Note: the PDK is modified. The flow below ran on IHP SG13G2 with a modified .lib file, in which the cells' delays, pin capacitances and power were randomly rescaled. The results are therefore not those of the original IHP SG13G2. The other PDK files (.lef, .gds, wire RC) are unchanged.

[src/rtl/alu_pkg.sv]
// Shared constants for the ALU result stage: NZCV flag bit positions and entry packing width.
package alu_pkg;

    localparam int FLAG_N = 3;
    localparam int FLAG_Z = 2;
    localparam int FLAG_C = 1;
    localparam int FLAG_V = 0;
    localparam int FLAG_W = 4;

    localparam int DEF_WIDTH = 32;
    localparam int DEF_RD_W  = 5;

    // Packed entry layout, MSB first: {set_flags, flags, rd, result}.
    function automatic int entry_width(input int width, input int rd_w);
        return width + rd_w + FLAG_W + 1;
    endfunction

    localparam int ENTRY_W = entry_width(DEF_WIDTH, DEF_RD_W);

endpackage

[src/rtl/result_fifo2.sv]
// Two-entry register FIFO with 1-bit wrapping pointers and a 0..2 occupancy count.
module result_fifo2
    import alu_pkg::*;
#(
    parameter int DW = ENTRY_W
) (
    input  logic          clk,
    input  logic          rst,
    input  logic          push,
    input  logic          pop,
    input  logic [DW-1:0] wdata,
    output logic [DW-1:0] rdata,
    output logic [1:0]    count
);

    logic [DW-1:0] mem [2];
    logic          wr_ptr;
    logic          rd_ptr;

    // NOTE: the storage is reset because the head is visible on the outputs and must read 0, not X, after reset.
    always_ff @(posedge clk or posedge rst) begin
        if (rst) begin
            mem[0] <= '0;
            mem[1] <= '0;
            wr_ptr <= 1'b0;
            rd_ptr <= 1'b0;
            count  <= 2'd0;
        end else begin
            // NOTE: non-blocking assignments so every register samples the pre-edge values of the others.
            if (push) begin
                mem[wr_ptr] <= wdata;
                wr_ptr      <= ~wr_ptr;
            end
            if (pop) begin
                rd_ptr <= ~rd_ptr;
            end
            case ({push, pop})
                2'b10:   count <= count + 2'd1;
                2'b01:   count <= count - 2'd1;
                default: count <= count;
            endcase
        end
    end

    // When empty, the most recently retired entry still sits behind rd_ptr,
    // so showing it keeps the outputs stable without a separate holding register.
    assign rdata = mem[(count == 2'd0) ? ~rd_ptr : rd_ptr];

endmodule

[src/rtl/alu_result_stage.sv]
// Registered ALU result stage: 2-entry valid/ready buffer plus architectural NZCV register.
// Optional sticky overflow flag when ALU_STICKY_OV_EN is defined (adds ClrSticky/StickyV).
module alu_result_stage
    import alu_pkg::*;
#(
    parameter int WIDTH = DEF_WIDTH,
    parameter int RD_W  = DEF_RD_W
) (
    input  logic              Clk,
    input  logic              Rst,
    input  logic              InValid,
    output logic              InReady,
    input  logic [WIDTH-1:0]  InResult,
    input  logic [FLAG_W-1:0] InFlags,
    input  logic [RD_W-1:0]   InRd,
    input  logic              InSetFlags,
    output logic              OutValid,
    input  logic              OutReady,
    output logic [WIDTH-1:0]  OutResult,
    output logic [RD_W-1:0]   OutRd,
    output logic [FLAG_W-1:0] OutFlags,
    output logic [FLAG_W-1:0] Flags,
`ifdef ALU_STICKY_OV_EN
    input  logic              ClrSticky,
    output logic              StickyV,
`endif
    output logic [1:0]        Count
);

    localparam int EW = entry_width(WIDTH, RD_W);

    logic          push;
    logic          pop;
    logic          head_set_flags;
    logic [EW-1:0] head;

    assign InReady  = (Count != 2'd2) & ~Rst;
    assign OutValid = (Count != 2'd0);
    assign push     = InValid & InReady;
    assign pop      = OutValid & OutReady;

    result_fifo2 #(.DW(EW)) u_fifo (
        .clk   (Clk),
        .rst   (Rst),
        .push  (push),
        .pop   (pop),
        .wdata ({InSetFlags, InFlags, InRd, InResult}),
        .rdata (head),
        .count (Count)
    );

    assign {head_set_flags, OutFlags, OutRd, OutResult} = head;

    always_ff @(posedge Clk or posedge Rst) begin
        if (Rst) begin
            Flags <= '0;
        end else if (pop && head_set_flags) begin
            Flags <= OutFlags;
        end
    end

`ifdef ALU_STICKY_OV_EN
    // Overflow is recorded on retire regardless of SetFlags; a new set beats a clear.
    always_ff @(posedge Clk or posedge Rst) begin
        if (Rst) begin
            StickyV <= 1'b0;
        end else if (pop && OutFlags[FLAG_V]) begin
            StickyV <= 1'b1;
        end else if (ClrSticky) begin
            StickyV <= 1'b0;
        end
    end
`endif

endmodule

[config.mk]
export PLATFORM = ihp-sg13g2
export DESIGN_NAME = alu_result_stage
export DESIGN_NICKNAME = d
export VERILOG_FILES = /design/src/rtl/alu_pkg.sv /design/src/rtl/result_fifo2.sv /design/src/rtl/alu_result_stage.sv
export SDC_FILE = /design/constraint.sdc
export NUM_CORES = 1
export LEC_CHECK = 0
export BUFFER_PORTS_ARGS = -buffer_cell sg13g2_buf_2
export CORE_MARGIN = 25
export CORE_UTILIZATION = 50
export CTS_BUF_LIST = sg13g2_buf_4 sg13g2_buf_8
export DETAILED_ROUTE_END_ITERATION = 16
export LIB_FILES = /design/modified/sg13g2_stdcell_typ_1p20V_25C.lib
export PLACE_DENSITY = 0.76
export SLEW_MARGIN = 20
export SYNTH_ARGS = -nofsm -noshare
export SYNTH_HDL_FRONTEND = slang
export SYNTH_SLANG_ARGS = --single-unit
export TNS_END_PERCENT = 20
[constraint.sdc]
create_clock -name Clk -period 2.2 [get_ports Clk]
set_clock_uncertainty 0.1 [all_clocks]
set_input_delay 0.11 -clock Clk [delete_from_list [all_inputs] [get_ports Clk]]
set_output_delay 0.11 -clock Clk [all_outputs]
set_load 0.005 [all_outputs]
[ihp-sg13g2_excerpts/config.mk]
# Some lines of ihp-sg13g2/config.mk
# A value set with ?= is a default, which the design's own settings replace.
export DONT_USE_CELLS += \
sg13g2_lgcp_1 \
sg13g2_sighold \
sg13g2_slgcp_1 \
sg13g2_dfrbp_2
export CORE_MARGIN ?= 17.5
export PLACE_DENSITY ?= 0.65
export MIN_ROUTING_LAYER    ?= Metal2
export MAX_ROUTING_LAYER    ?= Metal5
[ihp-sg13g2_excerpts/tech.lef]
# Some lines of ihp-sg13g2/lef/sg13g2_tech.lef
LAYER Metal1
  TYPE ROUTING ;
  DIRECTION HORIZONTAL ;
  PITCH 0.42 ;
  WIDTH 0.16 ;
END Metal1
LAYER Metal2
  TYPE ROUTING ;
  DIRECTION VERTICAL ;
  PITCH 0.48 ;
  WIDTH 0.20 ;
END Metal2
LAYER Metal3
  TYPE ROUTING ;
  DIRECTION HORIZONTAL ;
  PITCH 0.42 ;
  WIDTH 0.20 ;
END Metal3
LAYER Metal4
  TYPE ROUTING ;
  DIRECTION VERTICAL ;
  PITCH 0.48 ;
  WIDTH 0.20 ;
END Metal4
LAYER Metal5
  TYPE ROUTING ;
  DIRECTION HORIZONTAL ;
  PITCH 0.42 ;
  WIDTH 0.20 ;
END Metal5
# Some lines of ihp-sg13g2/lef/sg13g2_stdcell.lef
SITE CoreSite
  CLASS CORE ;
  SIZE 0.48 BY 3.78 ;
END CoreSite
[ihp-sg13g2_excerpts/setRC.tcl]
# Some lines of ihp-sg13g2/setRC.tcl
# kohm/um and pF/um, for estimates until the routed wires are extracted.
set_layer_rc -layer Metal2 -resistance 2.53519E-03 -capacitance 1.69121E-04
set_layer_rc -layer Metal3 -resistance 1.54329E-03 -capacitance 1.82832E-04
set_layer_rc -layer Metal4 -resistance 6.31424E-04 -capacitance 1.66454E-04
set_layer_rc -layer Metal5 -resistance 6.84051E-04 -capacitance 8.57431E-05
set_wire_rc -signal -resistance 2.07259E-03 -capacitance 1.73072E-04
set_wire_rc -clock -resistance 2.48603E-03 -capacitance 1.44812E-04
[ihp-sg13g2_excerpts/modified/cells.lib]
/* modified .lib: these are not the original PDK's values */
/* An excerpt, not the whole library; the values are the modified ones that the flow read. Cells:
   for some kinds of gate, the type with the most instances after synthesis of the first run. Some
   cells of the worst setup path after synthesis of the first run are included. Some of that path's
   arcs have their delay table, with only the index points near the path's slews and loads. Where
   several tables fit an arc's edges, the slowest sets its delay; tables that set no delay on this
   path are left out. The other tables are samples, cut to their first index points. Everything else
   is left out. */
/* /design/modified/sg13g2_stdcell_typ_1p20V_25C.lib (modified) */
library (sg13g2_stdcell_typ_1p20V_25C) {
  delay_model : table_lookup;
  capacitive_load_unit (1,pf);
  leakage_power_unit : "1pW";
  time_unit : "1ns";
  voltage_unit : "1V";
  nom_voltage : 1.2;
  power_lut_template (POWER_7x7ds1) {
    variable_1 : input_transition_time;
    variable_2 : total_output_net_capacitance;
  }
  lu_table_template (TIMING_DELAY_7x7ds1) {
    variable_1 : input_net_transition;
    variable_2 : total_output_net_capacitance;
  }
  power_lut_template (passive_POWER_7x1ds1) {
    variable_1 : input_transition_time;
  }
  cell (sg13g2_a21oi_1) {
    area : 9.072;
    cell_leakage_power : 53.8042;
    pin (Y) {
      direction : "output";
      function : "!((A1*A2)+B1)";
      max_capacitance : 0.3;
      timing () {
        related_pin : "A1";
        timing_sense : negative_unate;
        timing_type : combinational;
        cell_rise (TIMING_DELAY_7x7ds1) {
          index_1 ("0.0186, 0.0966");
          index_2 ("0.001, 0.0234");
          values ( \
            "0.032368, 0.123305", \
            "0.050127, 0.145702" \
          );
        }
      }
    }
    pin (A1) {
      direction : "input";
      capacitance : 0.00352629;
    }
    pin (A2) {
      direction : "input";
      capacitance : 0.0035679;
    }
    pin (B1) {
      direction : "input";
      capacitance : 0.0033676;
    }
  }
  cell (sg13g2_and2_1) {
    area : 9.072;
    cell_leakage_power : 96.327;
    pin (X) {
      direction : "output";
      function : "(A*B)";
      max_capacitance : 0.3;
      timing () {
        related_pin : "A";
        timing_sense : positive_unate;
        timing_type : combinational;
        cell_rise (TIMING_DELAY_7x7ds1) {
          index_1 ("0.0186, 0.0966, 0.174");
          index_2 ("0.001, 0.0234, 0.039");
          values ( \
            "0.0556899, 0.113469, 0.150179", \
            "0.0827292, 0.141326, 0.177972", \
            "0.100473, 0.159764, 0.1966" \
          );
        }
      }
    }
    pin (A) {
      direction : "input";
      capacitance : 0.00261884;
    }
    pin (B) {
      direction : "input";
      capacitance : 0.0026122;
    }
  }
  cell (sg13g2_buf_8) {
    area : 23.5872;
    cell_leakage_power : 353.272;
    pin (X) {
      direction : "output";
      function : "A";
      max_capacitance : 2.4;
      timing () {
        related_pin : "A";
        timing_sense : positive_unate;
        timing_type : combinational;
        cell_rise (TIMING_DELAY_7x7ds1) {
          index_1 ("0.0966, 0.174, 0.3294");
          index_2 ("0.001, 0.1872, 0.312");
          values ( \
            "0.0683853, 0.122417, 0.154331", \
            "0.0863415, 0.141807, 0.173652", \
            "0.112306, 0.17103, 0.202617" \
          );
        }
      }
      internal_power () {
        related_pin : "A";
        rise_power (POWER_7x7ds1) {
          index_1 ("0.0186, 0.0966");
          index_2 ("0.001, 0.1872, 0.312");
          values ( \
            "0.0564662, 0.0629242, 0.0632508", \
            "0.0553539, 0.0598225, 0.0613677" \
          );
        }
      }
    }
    pin (A) {
      direction : "input";
      capacitance : 0.00805183;
    }
  }
  cell (sg13g2_dfrbpq_1) {
    area : 48.9888;
    cell_leakage_power : 265.468;
    pin (Q) {
      direction : "output";
      function : "IQ";
      max_capacitance : 0.3;
      timing () {
        related_pin : "CLK";
        timing_sense : non_unate;
        timing_type : rising_edge;
        cell_fall (TIMING_DELAY_7x7ds1) {
          index_1 ("0.0186, 0.0966");
          index_2 ("0.001, 0.0234, 0.039");
          values ( \
            "0.0771425, 0.104559, 0.121866", \
            "0.095947, 0.123426, 0.140801" \
          );
        }
      }
    }
    pin (CLK) {
      direction : "input";
      capacitance : 0.00373907;
      internal_power () {
        rise_power (passive_POWER_7x1ds1) {
          index_1 ("0.0186, 0.0966, 0.174");
          values ( \
            "0.0128143, 0.0123662, 0.0123968" \
          );
        }
      }
    }
    pin (D) {
      direction : "input";
      capacitance : 0.00191649;
    }
    pin (RESET_B) {
      direction : "input";
      capacitance : 0.00686699;
    }
    ff (IQ,IQN) {
      clear : "RESET_B'";
      clocked_on : "CLK";
      next_state : "D";
    }
  }
  cell (sg13g2_inv_1) {
    area : 5.4432;
    cell_leakage_power : 37.1719;
    pin (Y) {
      direction : "output";
      function : "!(A)";
      max_capacitance : 0.3;
      timing () {
        related_pin : "A";
        timing_sense : negative_unate;
        timing_type : combinational;
        cell_rise (TIMING_DELAY_7x7ds1) {
          index_1 ("0.0186, 0.0966");
          index_2 ("0.001, 0.0234, 0.039");
          values ( \
            "0.0135727, 0.056032, 0.0845704", \
            "0.02629, 0.0840701, 0.113746" \
          );
        }
      }
    }
    pin (A) {
      direction : "input";
      capacitance : 0.00332624;
    }
  }
  cell (sg13g2_mux2_1) {
    area : 18.144;
    cell_leakage_power : 128.096;
    pin (X) {
      direction : "output";
      function : "(!S*A0)+(S*A1)";
      max_capacitance : 0.3;
      timing () {
        related_pin : "S";
        timing_sense : negative_unate;
        timing_type : combinational;
        when : "(A0 * !A1)";
        cell_fall (TIMING_DELAY_7x7ds1) {
          index_1 ("0.0186, 0.0966");
          index_2 ("0.001, 0.0234");
          values ( \
            "0.110886, 0.163747", \
            "0.137594, 0.190398" \
          );
        }
      }
      internal_power () {
        related_pin : "S";
        rise_power (POWER_7x7ds1) {
          index_1 ("0.0186, 0.0966, 0.174");
          index_2 ("0.001, 0.0234, 0.039");
          values ( \
            "0.00989368, 0.0103085, 0.0103385", \
            "0.00979412, 0.0101879, 0.0102516", \
            "0.00976011, 0.0100768, 0.0101439" \
          );
        }
      }
    }
    pin (A0) {
      direction : "input";
      capacitance : 0.00258591;
    }
    pin (A1) {
      direction : "input";
      capacitance : 0.00268269;
    }
    pin (S) {
      direction : "input";
      capacitance : 0.00469679;
    }
  }
  cell (sg13g2_nand2b_1) {
    area : 9.072;
    cell_leakage_power : 66.8814;
    pin (Y) {
      direction : "output";
      function : "!(!A_N*B)";
      max_capacitance : 0.3;
      timing () {
        related_pin : "A_N";
        timing_sense : positive_unate;
        timing_type : combinational;
        cell_rise (TIMING_DELAY_7x7ds1) {
          index_1 ("0.0186, 0.0966");
          index_2 ("0.001, 0.0234");
          values ( \
            "0.0468809, 0.105807", \
            "0.076897, 0.136336" \
          );
        }
      }
    }
    pin (A_N) {
      direction : "input";
      capacitance : 0.00219734;
    }
    pin (B) {
      direction : "input";
      capacitance : 0.00296486;
    }
  }
  cell (sg13g2_nor2b_2) {
    area : 12.7008;
    cell_leakage_power : 124.848;
    pin (Y) {
      direction : "output";
      function : "!(A+!B_N)";
      max_capacitance : 0.6;
      timing () {
        related_pin : "A";
        timing_sense : negative_unate;
        timing_type : combinational;
        cell_rise (TIMING_DELAY_7x7ds1) {
          index_1 ("0.0186, 0.0966, 0.174");
          index_2 ("0.001, 0.0468");
          values ( \
            "0.0218125, 0.118512", \
            "0.0364268, 0.143593", \
            "0.0438093, 0.167434" \
          );
        }
      }
    }
    pin (A) {
      direction : "input";
      capacitance : 0.00538807;
    }
    pin (B_N) {
      direction : "input";
      capacitance : 0.00254645;
    }
  }
  cell (sg13g2_o21ai_1) {
    area : 9.072;
    cell_leakage_power : 86.1152;
    pin (Y) {
      direction : "output";
      function : "!((A1+A2)*B1)";
      max_capacitance : 0.3;
      timing () {
        related_pin : "A1";
        timing_sense : negative_unate;
        timing_type : combinational;
        cell_rise (TIMING_DELAY_7x7ds1) {
          index_1 ("0.0186, 0.0966, 0.174");
          index_2 ("0.001, 0.0234, 0.039");
          values ( \
            "0.051468, 0.172193, 0.254858", \
            "0.0734182, 0.197145, 0.280027", \
            "0.0876907, 0.218499, 0.301685" \
          );
        }
      }
    }
    pin (A1) {
      direction : "input";
      capacitance : 0.0043493;
    }
    pin (A2) {
      direction : "input";
      capacitance : 0.00430937;
    }
    pin (B1) {
      direction : "input";
      capacitance : 0.00414042;
    }
  }
  cell (sg13g2_or2_2) {
    area : 10.8864;
    cell_leakage_power : 156.351;
    pin (X) {
      direction : "output";
      function : "(A+B)";
      max_capacitance : 0.6;
      timing () {
        related_pin : "A";
        timing_sense : positive_unate;
        timing_type : combinational;
        cell_fall (TIMING_DELAY_7x7ds1) {
          index_1 ("0.0186, 0.0966");
          index_2 ("0.001, 0.0468, 0.078");
          values ( \
            "0.0675186, 0.11145, 0.1325", \
            "0.084686, 0.12891, 0.15015" \
          );
        }
      }
    }
    pin (A) {
      direction : "input";
      capacitance : 0.00218592;
    }
    pin (B) {
      direction : "input";
      capacitance : 0.00203243;
    }
  }
  cell (sg13g2_xnor2_1) {
    area : 14.5152;
    cell_leakage_power : 132.442;
    pin (Y) {
      direction : "output";
      function : "!(A^B)";
      max_capacitance : 0.3;
    }
    pin (A) {
      direction : "input";
      capacitance : 0.00758942;
    }
    pin (B) {
      direction : "input";
      capacitance : 0.00686922;
    }
  }
  cell (sg13g2_xor2_1) {
    area : 14.5152;
    pin (X) {
      direction : "output";
      function : "(A^B)";
      max_capacitance : 0.3;
      timing () {
        related_pin : "B";
        timing_sense : non_unate;
        timing_type : combinational;
        cell_rise (TIMING_DELAY_7x7ds1) {
          index_1 ("0.0186, 0.0966, 0.174");
          index_2 ("0.0234, 0.039");
          values ( \
            "0.104377, 0.15578", \
            "0.12272, 0.174377", \
            "0.138192, 0.19049" \
          );
        }
      }
    }
    pin (A) {
      direction : "input";
      capacitance : 0.00775611;
    }
    pin (B) {
      direction : "input";
      capacitance : 0.00693307;
    }
  }
}
Results with the modified .lib:
; ---- Cells and area after synthesis of the first run, for the excerpt's cell types
[synth_cell_usage]
columns = lib_cell, count, area_um2
row1 = mux2_1, 132, 2395.0
row2 = dfrbpq_1, 92, 4507.0
row3 = buf_8, 11, 259.5
row4 = o21ai_1, 5, 45.4
row5 = nand2b_1, 3, 27.2
row6 = nor2b_2, 2, 25.4
row7 = a21oi_1, 2, 18.1
row8 = inv_1, 2, 10.9
row9 = xnor2_1, 1, 14.5
row10 = xor2_1, 1, 14.5
row11 = or2_2, 1, 10.9
row12 = and2_1, 1, 9.1
row13 = other types (8), 13, 308.4
row14 = all cells, 266, 7645.9

; ---- Slew, load and delay along the worst setup path after synthesis of the first run
; No wires, ideal clock.
[synth_launch]
path_kind = flip-flop to output port
launch_clk_at_ns = 0.0000
[synth_path_arcs]
columns = lib_cell, pins, edges, in_slew_ns, load_cap_pF, cell_delay_ns, t_out_ns
row1 = dfrbpq_1, CLK to Q, rise to fall, 0.0000, 0.0285, 0.1057, 0.1057
row2 = or2_2, A to X, fall to fall, 0.0469, 0.0118, 0.0842, 0.1898
row3 = xor2_1, B to X, fall to rise, 0.0259, 0.0375, 0.1525, 0.3424
row4 = buf_8, A to X, rise to rise, 0.1898, 0.0474, 0.1029, 0.4453
row5 = mux2_1, S to X, rise to fall, 0.0321, 0.0050, 0.1249, 0.5702
[synth_capture]
arrival_time_ns = 0.5702
required_ns = 1.9900
path_slack_ns = 1.4198

Results with the modified .lib:
==> reports/metrics.cfg, run 1 <==
[synth]
syn_area_mm2=0.00765
yosys_warnings=1
synthTopCellsByArea=dfrbpq_1, mux2_1, buf_8
seq_area_frac_synth_pct=58.9
synth_seq_cells=92
synth_top_area_share_pct=58.9
syn-instance-count=266
ys_top_cells_by_count=mux2_1, dfrbpq_1, buf_8, o21ai_1, buf_16
synth.distinct_cells=20
synth_area_per_cell_um2=28.7
syn-num-nets=312
synth_top_flop_cell=dfrbpq_1
synth.most_common_cell=mux2_1
synth_top_area_cell=dfrbpq_1

[floorplan]
die_w_um=174
coreArea_mm2=0.0149
die-area_mm2=0.0302
start_util_pct=51.4
num_rows=32
nWellTaps=0
ios=95
die_y_um=174

[timing]
fmax_mhz=720
finalSetupViolCount=0
fin_ws_ns=0.812
rsz0062_at_grt=false
finalCritPeriodShare_pct=63.1
tightest_slew_ns=0.210
relSlewSlack_pct=91.6
drv_fanout=1
setup_tns_ns=0
post-route-min-period_ns=1.39
hold_viol=0
slew_violations=0

[setup_path]
slowest_delay_ns=0.19
cp-end-kind=output pin
critPathMaxFanout=8
crit_slowest_cell=buf_1
cp.required_ns=1.99
crit_path_start_kind=flip-flop
path_class=reg2out
reg2reg_depth=5
cp_common_cell=buf_1
cp.arrival_ns=1.18
cp_cell_sequence=or2_2 -> xor2_1 -> buf_1 -> buf_1 -> mux2_1 -> buf_2

[place]
gp_congestion=0.513
dp_hpwl_mm=10.4
port_buffers=94
dp_slack_ns=1.03

[global_routing]
antenna_found_initial=0
overflow=0
grt_max_degree=17
grt_pass1_wl_mm=21.4
grt_util_all_layers_pct=6.26
first_global_vias=3005

[run_status]
violations=max-fanout violations
status=complete, but fails checks

[clock_network]
cts_hold_buf=45
cts_tree=built
cts_resized=0
path_clk_slew_ns=0.03
root_buffer=buf_4
clock_path_buffers=2
cts_setup_buffers=0
htreeDepth=4
clock_sinks=92
cts_inserted_buffers=17
clock_latency_ns=0.23

[layout]
synthToLayoutAreaGrowth_pct=23.9
drive_gt1_share_pct=27.8
diodes=0
fin_nets=487

[drt]
route.metal3.wl_mm=6.24
vias=2554
dr.pass1.iters=4
vias_per_cell=5.77
wl_metal2_mm=7.43
ant_nets=0
wl_per_cell_um=31.1
wl_metal4_um=100
drc=0
finalWirelength_mm=13.8
dr.first_iter.drc_count=119

[power_and_ir_drop]
p_leak_nw=311
total_power_mw=7.91
peakVddDrop_mv=9.57
powerDensity_mw_per_mm2=835

[worst_hold_path]
hold_class=in2reg
holdPathStages=4

[flow_run]
max-cap-violations=0

[cells in the final DEF, fill, tap and decap left out]
cell type	n
buf_4	5
dlygate4sd3_1	45
nand2b_1	3
nor2b_1	1
mux2_2	3
buf_2	94
or2_2	1
inv_1	2
a21oi_1	2
nand2_1	1
nand3b_1	1
nor2b_2	2
and2_1	1
o21ai_1	5
buf_8	16
nor3_2	1
nand2b_2	1
xnor2_1	1
dfrbpq_1	92
buf_1	32
nor2_1	1
mux2_1	132
xor2_1	1
[stage by stage]
step                      std cells  hold WS [ns]  utilization [%]  instance area (um2)
after global placement          377        0.0769             55.8                 8290
after global routing            443        0.0560             63.7                 9470
after detailed placement        377        0.0786             55.8                 8290
after CTS                       443        0.0563             63.7                 9470
final                           443        0.0607             63.7                 9470
after floorplan                 266        0.0629                -                 7650
[worst paths after layout]
path | end | slack [ns] | from
worst max-delay path | OutRd[2] | 0.81 | u_fifo.count[0]
worst min-delay path | u_fifo.wr_ptr | 0.06 | Rst
worst max register to register | u_fifo.mem[32] | 1.15 | u_fifo.count[1]
worst min register to register | u_fifo.mem[14] | 0.08 | u_fifo.mem[14]
max in group asynchronous | u_fifo.mem[12] | 1.47 | Rst
min in group asynchronous | u_fifo.mem[79] | 0.10 | Rst
[registers in the layout, summed over array words and instances, names as in the netlist]
signal	cells
Flags	4
u_fifo.count	2
u_fifo.mem	84
u_fifo.rd_ptr	1
u_fifo.wr_ptr	1
[per-layer routing]
| layer | GRT usage [%] | share of wire (%) |
|---|---|---|
| Metal2 | 15.6 | 54 |
| Metal3 | 9.95 | 45 |
| Metal4 | 0.131 | 0.73 |
| Metal5 | 0 | 0 |
[cells by family after synthesis]
group | after synthesis | share of synthesized area (%)
mux | 135 | 32.1
buf+inv | 17 | 5.91
flops | 92 | 58.9
compound gates | 7 | 0.831
simple gates | 13 | 1.83
xor+xnor | 2 | 0.380
[final cells by class]
class	count	area (um2)
fillers	686	5390
flip-flops and latches	92	4510
multi-input cells	157	2690
repair buffers	171	1820
clock buffers	21	450
inverters	2	10.9
[worst max-delay path, delay by kind of cell (launching register included)]
kind	cells	cell delay, ns
DFF	1	0.12
muxes	1	0.17
xor gates and xnor gates	1	0.14
buffers and inverters	3	0.44
and+or+nand+nor	1	0.09
[power by group]
group	total, mW	internal [mW]	switching [mW]
registers	4.13	3.85	0.277
logic	2.40	1.67	0.730
clock network	1.38	0.933	0.448
No activity file was read; power rests on OpenSTA's default activity.
==> run 2, diff against run 1 <==
--- a/config.mk
+++ b/config.mk
@@ -5,13 +5,14 @@
 export SDC_FILE = /design/constraint.sdc
 export NUM_CORES = 1
 export LEC_CHECK = 0
+export ABC_AREA = 1
 export BUFFER_PORTS_ARGS = -buffer_cell sg13g2_buf_2
 export CORE_MARGIN = 25
 export CORE_UTILIZATION = 50
 export CTS_BUF_LIST = sg13g2_buf_4 sg13g2_buf_8
 export DETAILED_ROUTE_END_ITERATION = 16
 export LIB_FILES = /design/modified/sg13g2_stdcell_typ_1p20V_25C.lib
-export PLACE_DENSITY = 0.76
+export PLACE_DENSITY = 0.74
 export SLEW_MARGIN = 20
 export SYNTH_ARGS = -nofsm -noshare
 export SYNTH_HDL_FRONTEND = slang
==> constraint.sdc (replaced) <==
create_clock -name Clk -period 1.38 [get_ports Clk]
set_clock_uncertainty 0.1 [all_clocks]
set_input_delay 0.069 -clock Clk [delete_from_list [all_inputs] [get_ports Clk]]
set_output_delay 0.069 -clock Clk [all_outputs]
set_load 0.005 [all_outputs]
Results with the modified .lib:
==> run 2 against run 1 <==
The flow still finishes with violations (max-fanout violations). Largest cell class unchanged. Count of clock-buffer cells in the layout stayed put. Power up 69%. Global-route usage increased by 0.24 points.
==> reports/metrics.cfg, run 2 <==
[clock_network]
htreeDepth=4
clock_latency_ns=0.23
cts_inserted_buffers=17
path_clk_slew_ns=0.03
clock_path_buffers=2
root_buffer=buf_4
cts_tree=built
clock_sinks=92

[synth]
synth.distinct_cells=19
synth_top_area_cell=dfrbpq_1
seq_area_frac_synth_pct=51.2
synth_area_per_cell_um2=17.6
yosys_warnings=1
synth_top_area_share_pct=51.2
syn_area_mm2=0.00880
ys_top_cells_by_count=dfrbpq_1, inv_1, nor2_1, a21oi_2, nor2_2
synth_seq_cells=92
synth_top_flop_cell=dfrbpq_1
syn-instance-count=499
synthTopCellsByArea=dfrbpq_1, a21oi_2, nor2_2
syn-num-nets=545

[layout]
nFillCells=828
largest_registers=u_fifo.mem (84), Flags (4), u_fifo.count (2)
largest_reg_flops=84
regMostFlops=u_fifo.mem
drive_gt1_share_pct=40.0
synthToLayoutAreaGrowth_pct=20.8
fin_nets=741
layout_commonest_cell=buf_2
layout_common_cells=buf_2, dfrbpq_1, inv_1
diodes=0

[global_routing]
grt_pass1_wl_mm=25.3
antenna_found_initial=0
grt_util_all_layers_pct=6.50
first_global_vias=4036
grt_max_degree=17
overflow=0

[timing]
finalSetupViolCount=0
fin_ws_ns=0.184
fmax_mhz=836
tightest_slew_ns=0.215
finalCritPeriodShare_pct=86.7
slew_violations=0
rsz0062_at_grt=false
relSlewSlack_pct=91.4
hold_viol=0
post-route-min-period_ns=1.20
drv_fanout=1
setup_tns_ns=0

[setup_path]
crit_end=u_fifo.mem[42]
reg2reg_depth=7
r2r_start=u_fifo.count[0]
worstReg2RegEnd=u_fifo.mem[42]
cp.arrival_ns=1.27
crit_path_start_kind=input port
cp-end-kind=flip-flop
path_class=in2reg
cp.required_ns=1.45
rrSetupSlack_ns=0.20
startpoint=Rst
critPathMaxFanout=8

[flow_run]
max-cap-violations=0

[drt]
wl_metal2_mm=8.32
wl_metal4_um=107
route.metal3.wl_mm=7.21
dr.pass1.iters=4
finalWirelength_mm=15.6
wl_per_cell_um=22.4
ant_nets=0
dr.first_iter.drc_count=146
vias=3651
drc=0
vias_per_cell=5.24

[power_and_ir_drop]
powerDensity_mw_per_mm2=1260
peakVddDrop_mv=20.1
p_leak_nw=360

[place]
port_buffers=94
gp_congestion=0.534
dp_slack_ns=0.405
dp_hpwl_mm=12.3

[worst_hold_path]
hold_class=in2reg

[floorplan]
nWellTaps=0
die_y_um=183
ios=95
start_util_pct=51.9
coreArea_mm2=0.0170
die-area_mm2=0.0334
num_rows=34
die_w_um=183

[run_status]
status=complete, but fails checks
violations=max-fanout violations

## run 2: cell count changes after synthesis, moves of 40 or more
cell     delta
mux2_1    -132
inv_1      +90
a21oi_2    +80
nor2_1     +80
nor2_2     +71
a21oi_1    +40
## run 2: per-layer routing
layer	vias to the layer above	GRT usage, %	part of all wire, %
Metal5	-	0	0
Metal4	0	0	0.68
Metal3	26	11.0	46
Metal2	1625	15.5	53
Metal1	2000	-	-
## run 2: worst max-delay path, cell delays in order
cell           delay (ns)
dlygate4sd3_1        0.26
buf_2                0.06
nor3_2               0.13
nand2_2              0.14
nor2_2               0.04
dlygate4sd3_1        0.28
a21oi_2              0.02
dlygate4sd3_1        0.27
## run 2: cells by family after synthesis
family / count (synthesis) / share of synthesized area [%]
and+or+nand+nor: 159 / 16.3
AOI/OAI and AO/OA: 123 / 17.6
buffers and inverters: 119 / 13.9
xor gates and xnor gates: 6 / 0.989
DFF: 92 / 51.2
## run 2: how the worst min path moves through the flow
stage,start,end,cells after the start
detailed placement,u_fifo.mem[39],u_fifo.mem[39],2
floorplan,InResult[0],u_fifo.mem[0],2
global route,InValid,u_fifo.mem[29],6
global placement,u_fifo.mem[53],u_fifo.mem[53],2
finish,InValid,u_fifo.count[1],7
CTS,InValid,u_fifo.count[1],7
## run 2: timing repair
item / 4_1_cts / 5_1_grt
hold endpoints to repair: 90 / 0
setup buffers: 0 / 0
resized for setup: 0 / 0
hold buffers: 47 / 0
## run 2: final cells by class
| class | count | area, um2 | area share (%) |
|---|---|---|---|
| Sequential cell | 92 | 4510 | 42.4 |
| Multi-Input combinational cell | 288 | 3070 | 28.9 |
| Timing Repair Buffer | 203 | 2090 | 19.7 |
| Inverter | 93 | 510 | 4.80 |
| Clock buffer | 21 | 450 | 4.23 |
## run 2: report_power, final
group	switching (mW)	total, mW	internal (mW)
Clock	0.752	2.24	1.49
Combinational	2.25	4.87	2.62
Sequential	0.319	6.30	5.99
Total	3.32	13.4	10.1
## run 2: metrics by stage
step | total power [mW] | hold WS, ns | std cells | utilization, % | instance area [um2]
2_1_floorplan | 9.56 | 0.0330 | 499 | - | 8810
3_3_place_gp | 11.0 | 0.0487 | 629 | 55.5 | 9410
3_5_place_dp | 11.1 | 0.0505 | 629 | 55.5 | 9410
4_1_cts | 13.6 | 0.000412 | 697 | 62.7 | 10600
5_1_grt | 14.2 | 0.00470 | 697 | 62.7 | 10600
6_report | 13.4 | 0.0100 | 697 | 62.7 | 10600
==> run 3, diff against run 2 <==
--- a/config.mk
+++ b/config.mk
@@ -7,6 +7,7 @@
 export LEC_CHECK = 0
 export ABC_AREA = 1
 export BUFFER_PORTS_ARGS = -buffer_cell sg13g2_buf_2
+export CORE_ASPECT_RATIO = 0.9
 export CORE_MARGIN = 25
 export CORE_UTILIZATION = 50
 export CTS_BUF_LIST = sg13g2_buf_4 sg13g2_buf_8
Results with the modified .lib:
==> run 3 against run 2 <==
Clock power grew 3%. Core utilization increased by 0.65 points. The run still ends with max-fanout violations unresolved. Power rose by 1.6%.
==> reports/metrics.cfg, run 3 (same netlist as run 2, synthesis figures left out) <==
[setup_path]
crit_end=OutResult[12]
crit_family=buffers and inverters
crit_slowest_cell=xnor2_1
cp.arrival_ns=0.95
rrSetupSlack_ns=0.43
worstReg2RegEnd=u_fifo.mem[27]
startpoint=u_fifo.count[0]
cp_cell_sequence=nor2_2 -> xnor2_1 -> buf_2 -> buf_1 -> nor2_1 -> a21oi_1 -> buf_2
slowest_delay_ns=0.19
path_class=reg2out
cp_common_cell=buf_2
path_buf_inv=3
critPathMaxFanout=7
cp_num_cells=7
cp.required_ns=1.21
r2r_start=u_fifo.count[0]
reg2reg_depth=7
cp-end-kind=output pin
crit_path_start_kind=flip-flop

[timing]
finalCritPeriodShare_pct=80.8
relSlewSlack_pct=91.3
drv_fanout=1
finalSetupViolCount=0
rsz0062_at_grt=false
setup_tns_ns=0
fmax_mhz=897
post-route-min-period_ns=1.11
hold_viol=0
fin_ws_ns=0.265
slew_violations=0
tightest_slew_ns=0.218

[power_and_ir_drop]
total_power_mw=13.6
p_leak_nw=347
peakVddDrop_mv=9.88
powerDensity_mw_per_mm2=1280

[layout]
synthToLayoutAreaGrowth_pct=21.1
largest_registers=u_fifo.mem (84), Flags (4), u_fifo.count (2)
design_area_mm2=0.0107
regMostFlops=u_fifo.mem
diodes=0
layout_commonest_cell=buf_2
layout_common_cells=buf_2, dfrbpq_1, inv_1
largest_reg_flops=84
drive_gt1_share_pct=40.3
fin_util_pct=63.3
fin_nets=744

[clock_network]
clock_latency_ns=0.15
path_clk_slew_ns=0.02
htreeDepth=4
cts_inserted_buffers=17
cts_tree=built
cts_resized=0
clock_path_buffers=2
root_buffer=buf_8
clock_sinks=92

[global_routing]
grt_util_all_layers_pct=6.67
first_global_vias=4000
grt_max_degree=17
grt_pass1_wl_mm=25.8
antenna_found_initial=0
overflow=0

[floorplan]
start_util_pct=52.3
ios=95
coreArea_mm2=0.0168
die_y_um=176
die_w_um=190
nWellTaps=0
num_rows=32
die-area_mm2=0.0334

[drt]
vias=3639
vias_per_cell=5.20
drc=0
dr.first_iter.drc_count=164
dr.pass1.iters=4
wl_per_cell_um=23.2
finalWirelength_mm=16.2
ant_nets=0

[flow_run]
max-cap-violations=0

[run_status]
status=complete, but fails checks
violations=max-fanout violations

[place]
port_buffers=94
placed_area_mm2=0.00947
dp_hpwl_mm=12.5
gp_congestion=0.523
dp_slack_ns=0.395

[worst_hold_path]
hold_class=in2reg

## run 3: changes by cell type in the layout (fill, tap and decap cells not counted), sizes merged
cell / before / now
dlygate4sd3: 47 / 45
buf: 177 / 182
## run 3: where the power goes
part / total, mW / internal [mW] / switching, mW
Combinational: 5.01 / 2.70 / 2.31
Sequential: 6.32 / 5.99 / 0.328
Clock: 2.31 / 1.54 / 0.762
Total: 13.6 / 10.2 / 3.40
## run 3: worst min path at each step
stage,start,endpoint,cells past startpoint
4_1_cts,InValid,u_fifo.count[0],5
2_1_floorplan,InResult[0],u_fifo.mem[0],2
5_1_grt,InValid,u_fifo.count[0],5
6_report,InValid,u_fifo.count[0],5
3_5_place_dp,u_fifo.mem[40],u_fifo.mem[40],2
3_3_place_gp,u_fifo.mem[53],u_fifo.mem[53],2
## run 3: routing by layer
layer | track usage (%) | vias to the layer above | wire [um]
Metal2 | 16.1 | 1612 | 8560
Metal3 | 11.1 | 17 | 7600
Metal4 | 0 | 0 | 88
Metal5 | 0 | - | 0
Metal1 | - | 2010 | -
## run 3: per-stage QoR
| step | hold WS, ns | instances |
|---|---|---|
| global route | 0.0561 | 700 |
| global placement | 0.0486 | 633 |
| CTS | 0.0404 | 700 |
| detailed placement | 0.0523 | 634 |
| floorplan | 0.0330 | 499 |
| finish | 0.0509 | 700 |
## run 3: worst min-delay path, stage by stage
cell and delay, ns:
buf_2 0.04, inv_1 0.02, nor3_2 0.05, xnor2_1 0.07
xor2_1 0.04
## run 3: cell type report
| cell class | instances | area (um2) |
|---|---|---|
| fillers | 842 | 6180 |
| flip-flops and latches | 92 | 4510 |
| multi-input cells | 288 | 3070 |
| repair buffers | 206 | 2110 |
| inverters | 93 | 510 |
| clock buffers | 21 | 459 |
## run 3: what timing repair did
item | CTS | global route
hold endpoints to repair | 89 | 0
setup buffers | 0 | 0
hold buffers | 45 | 0
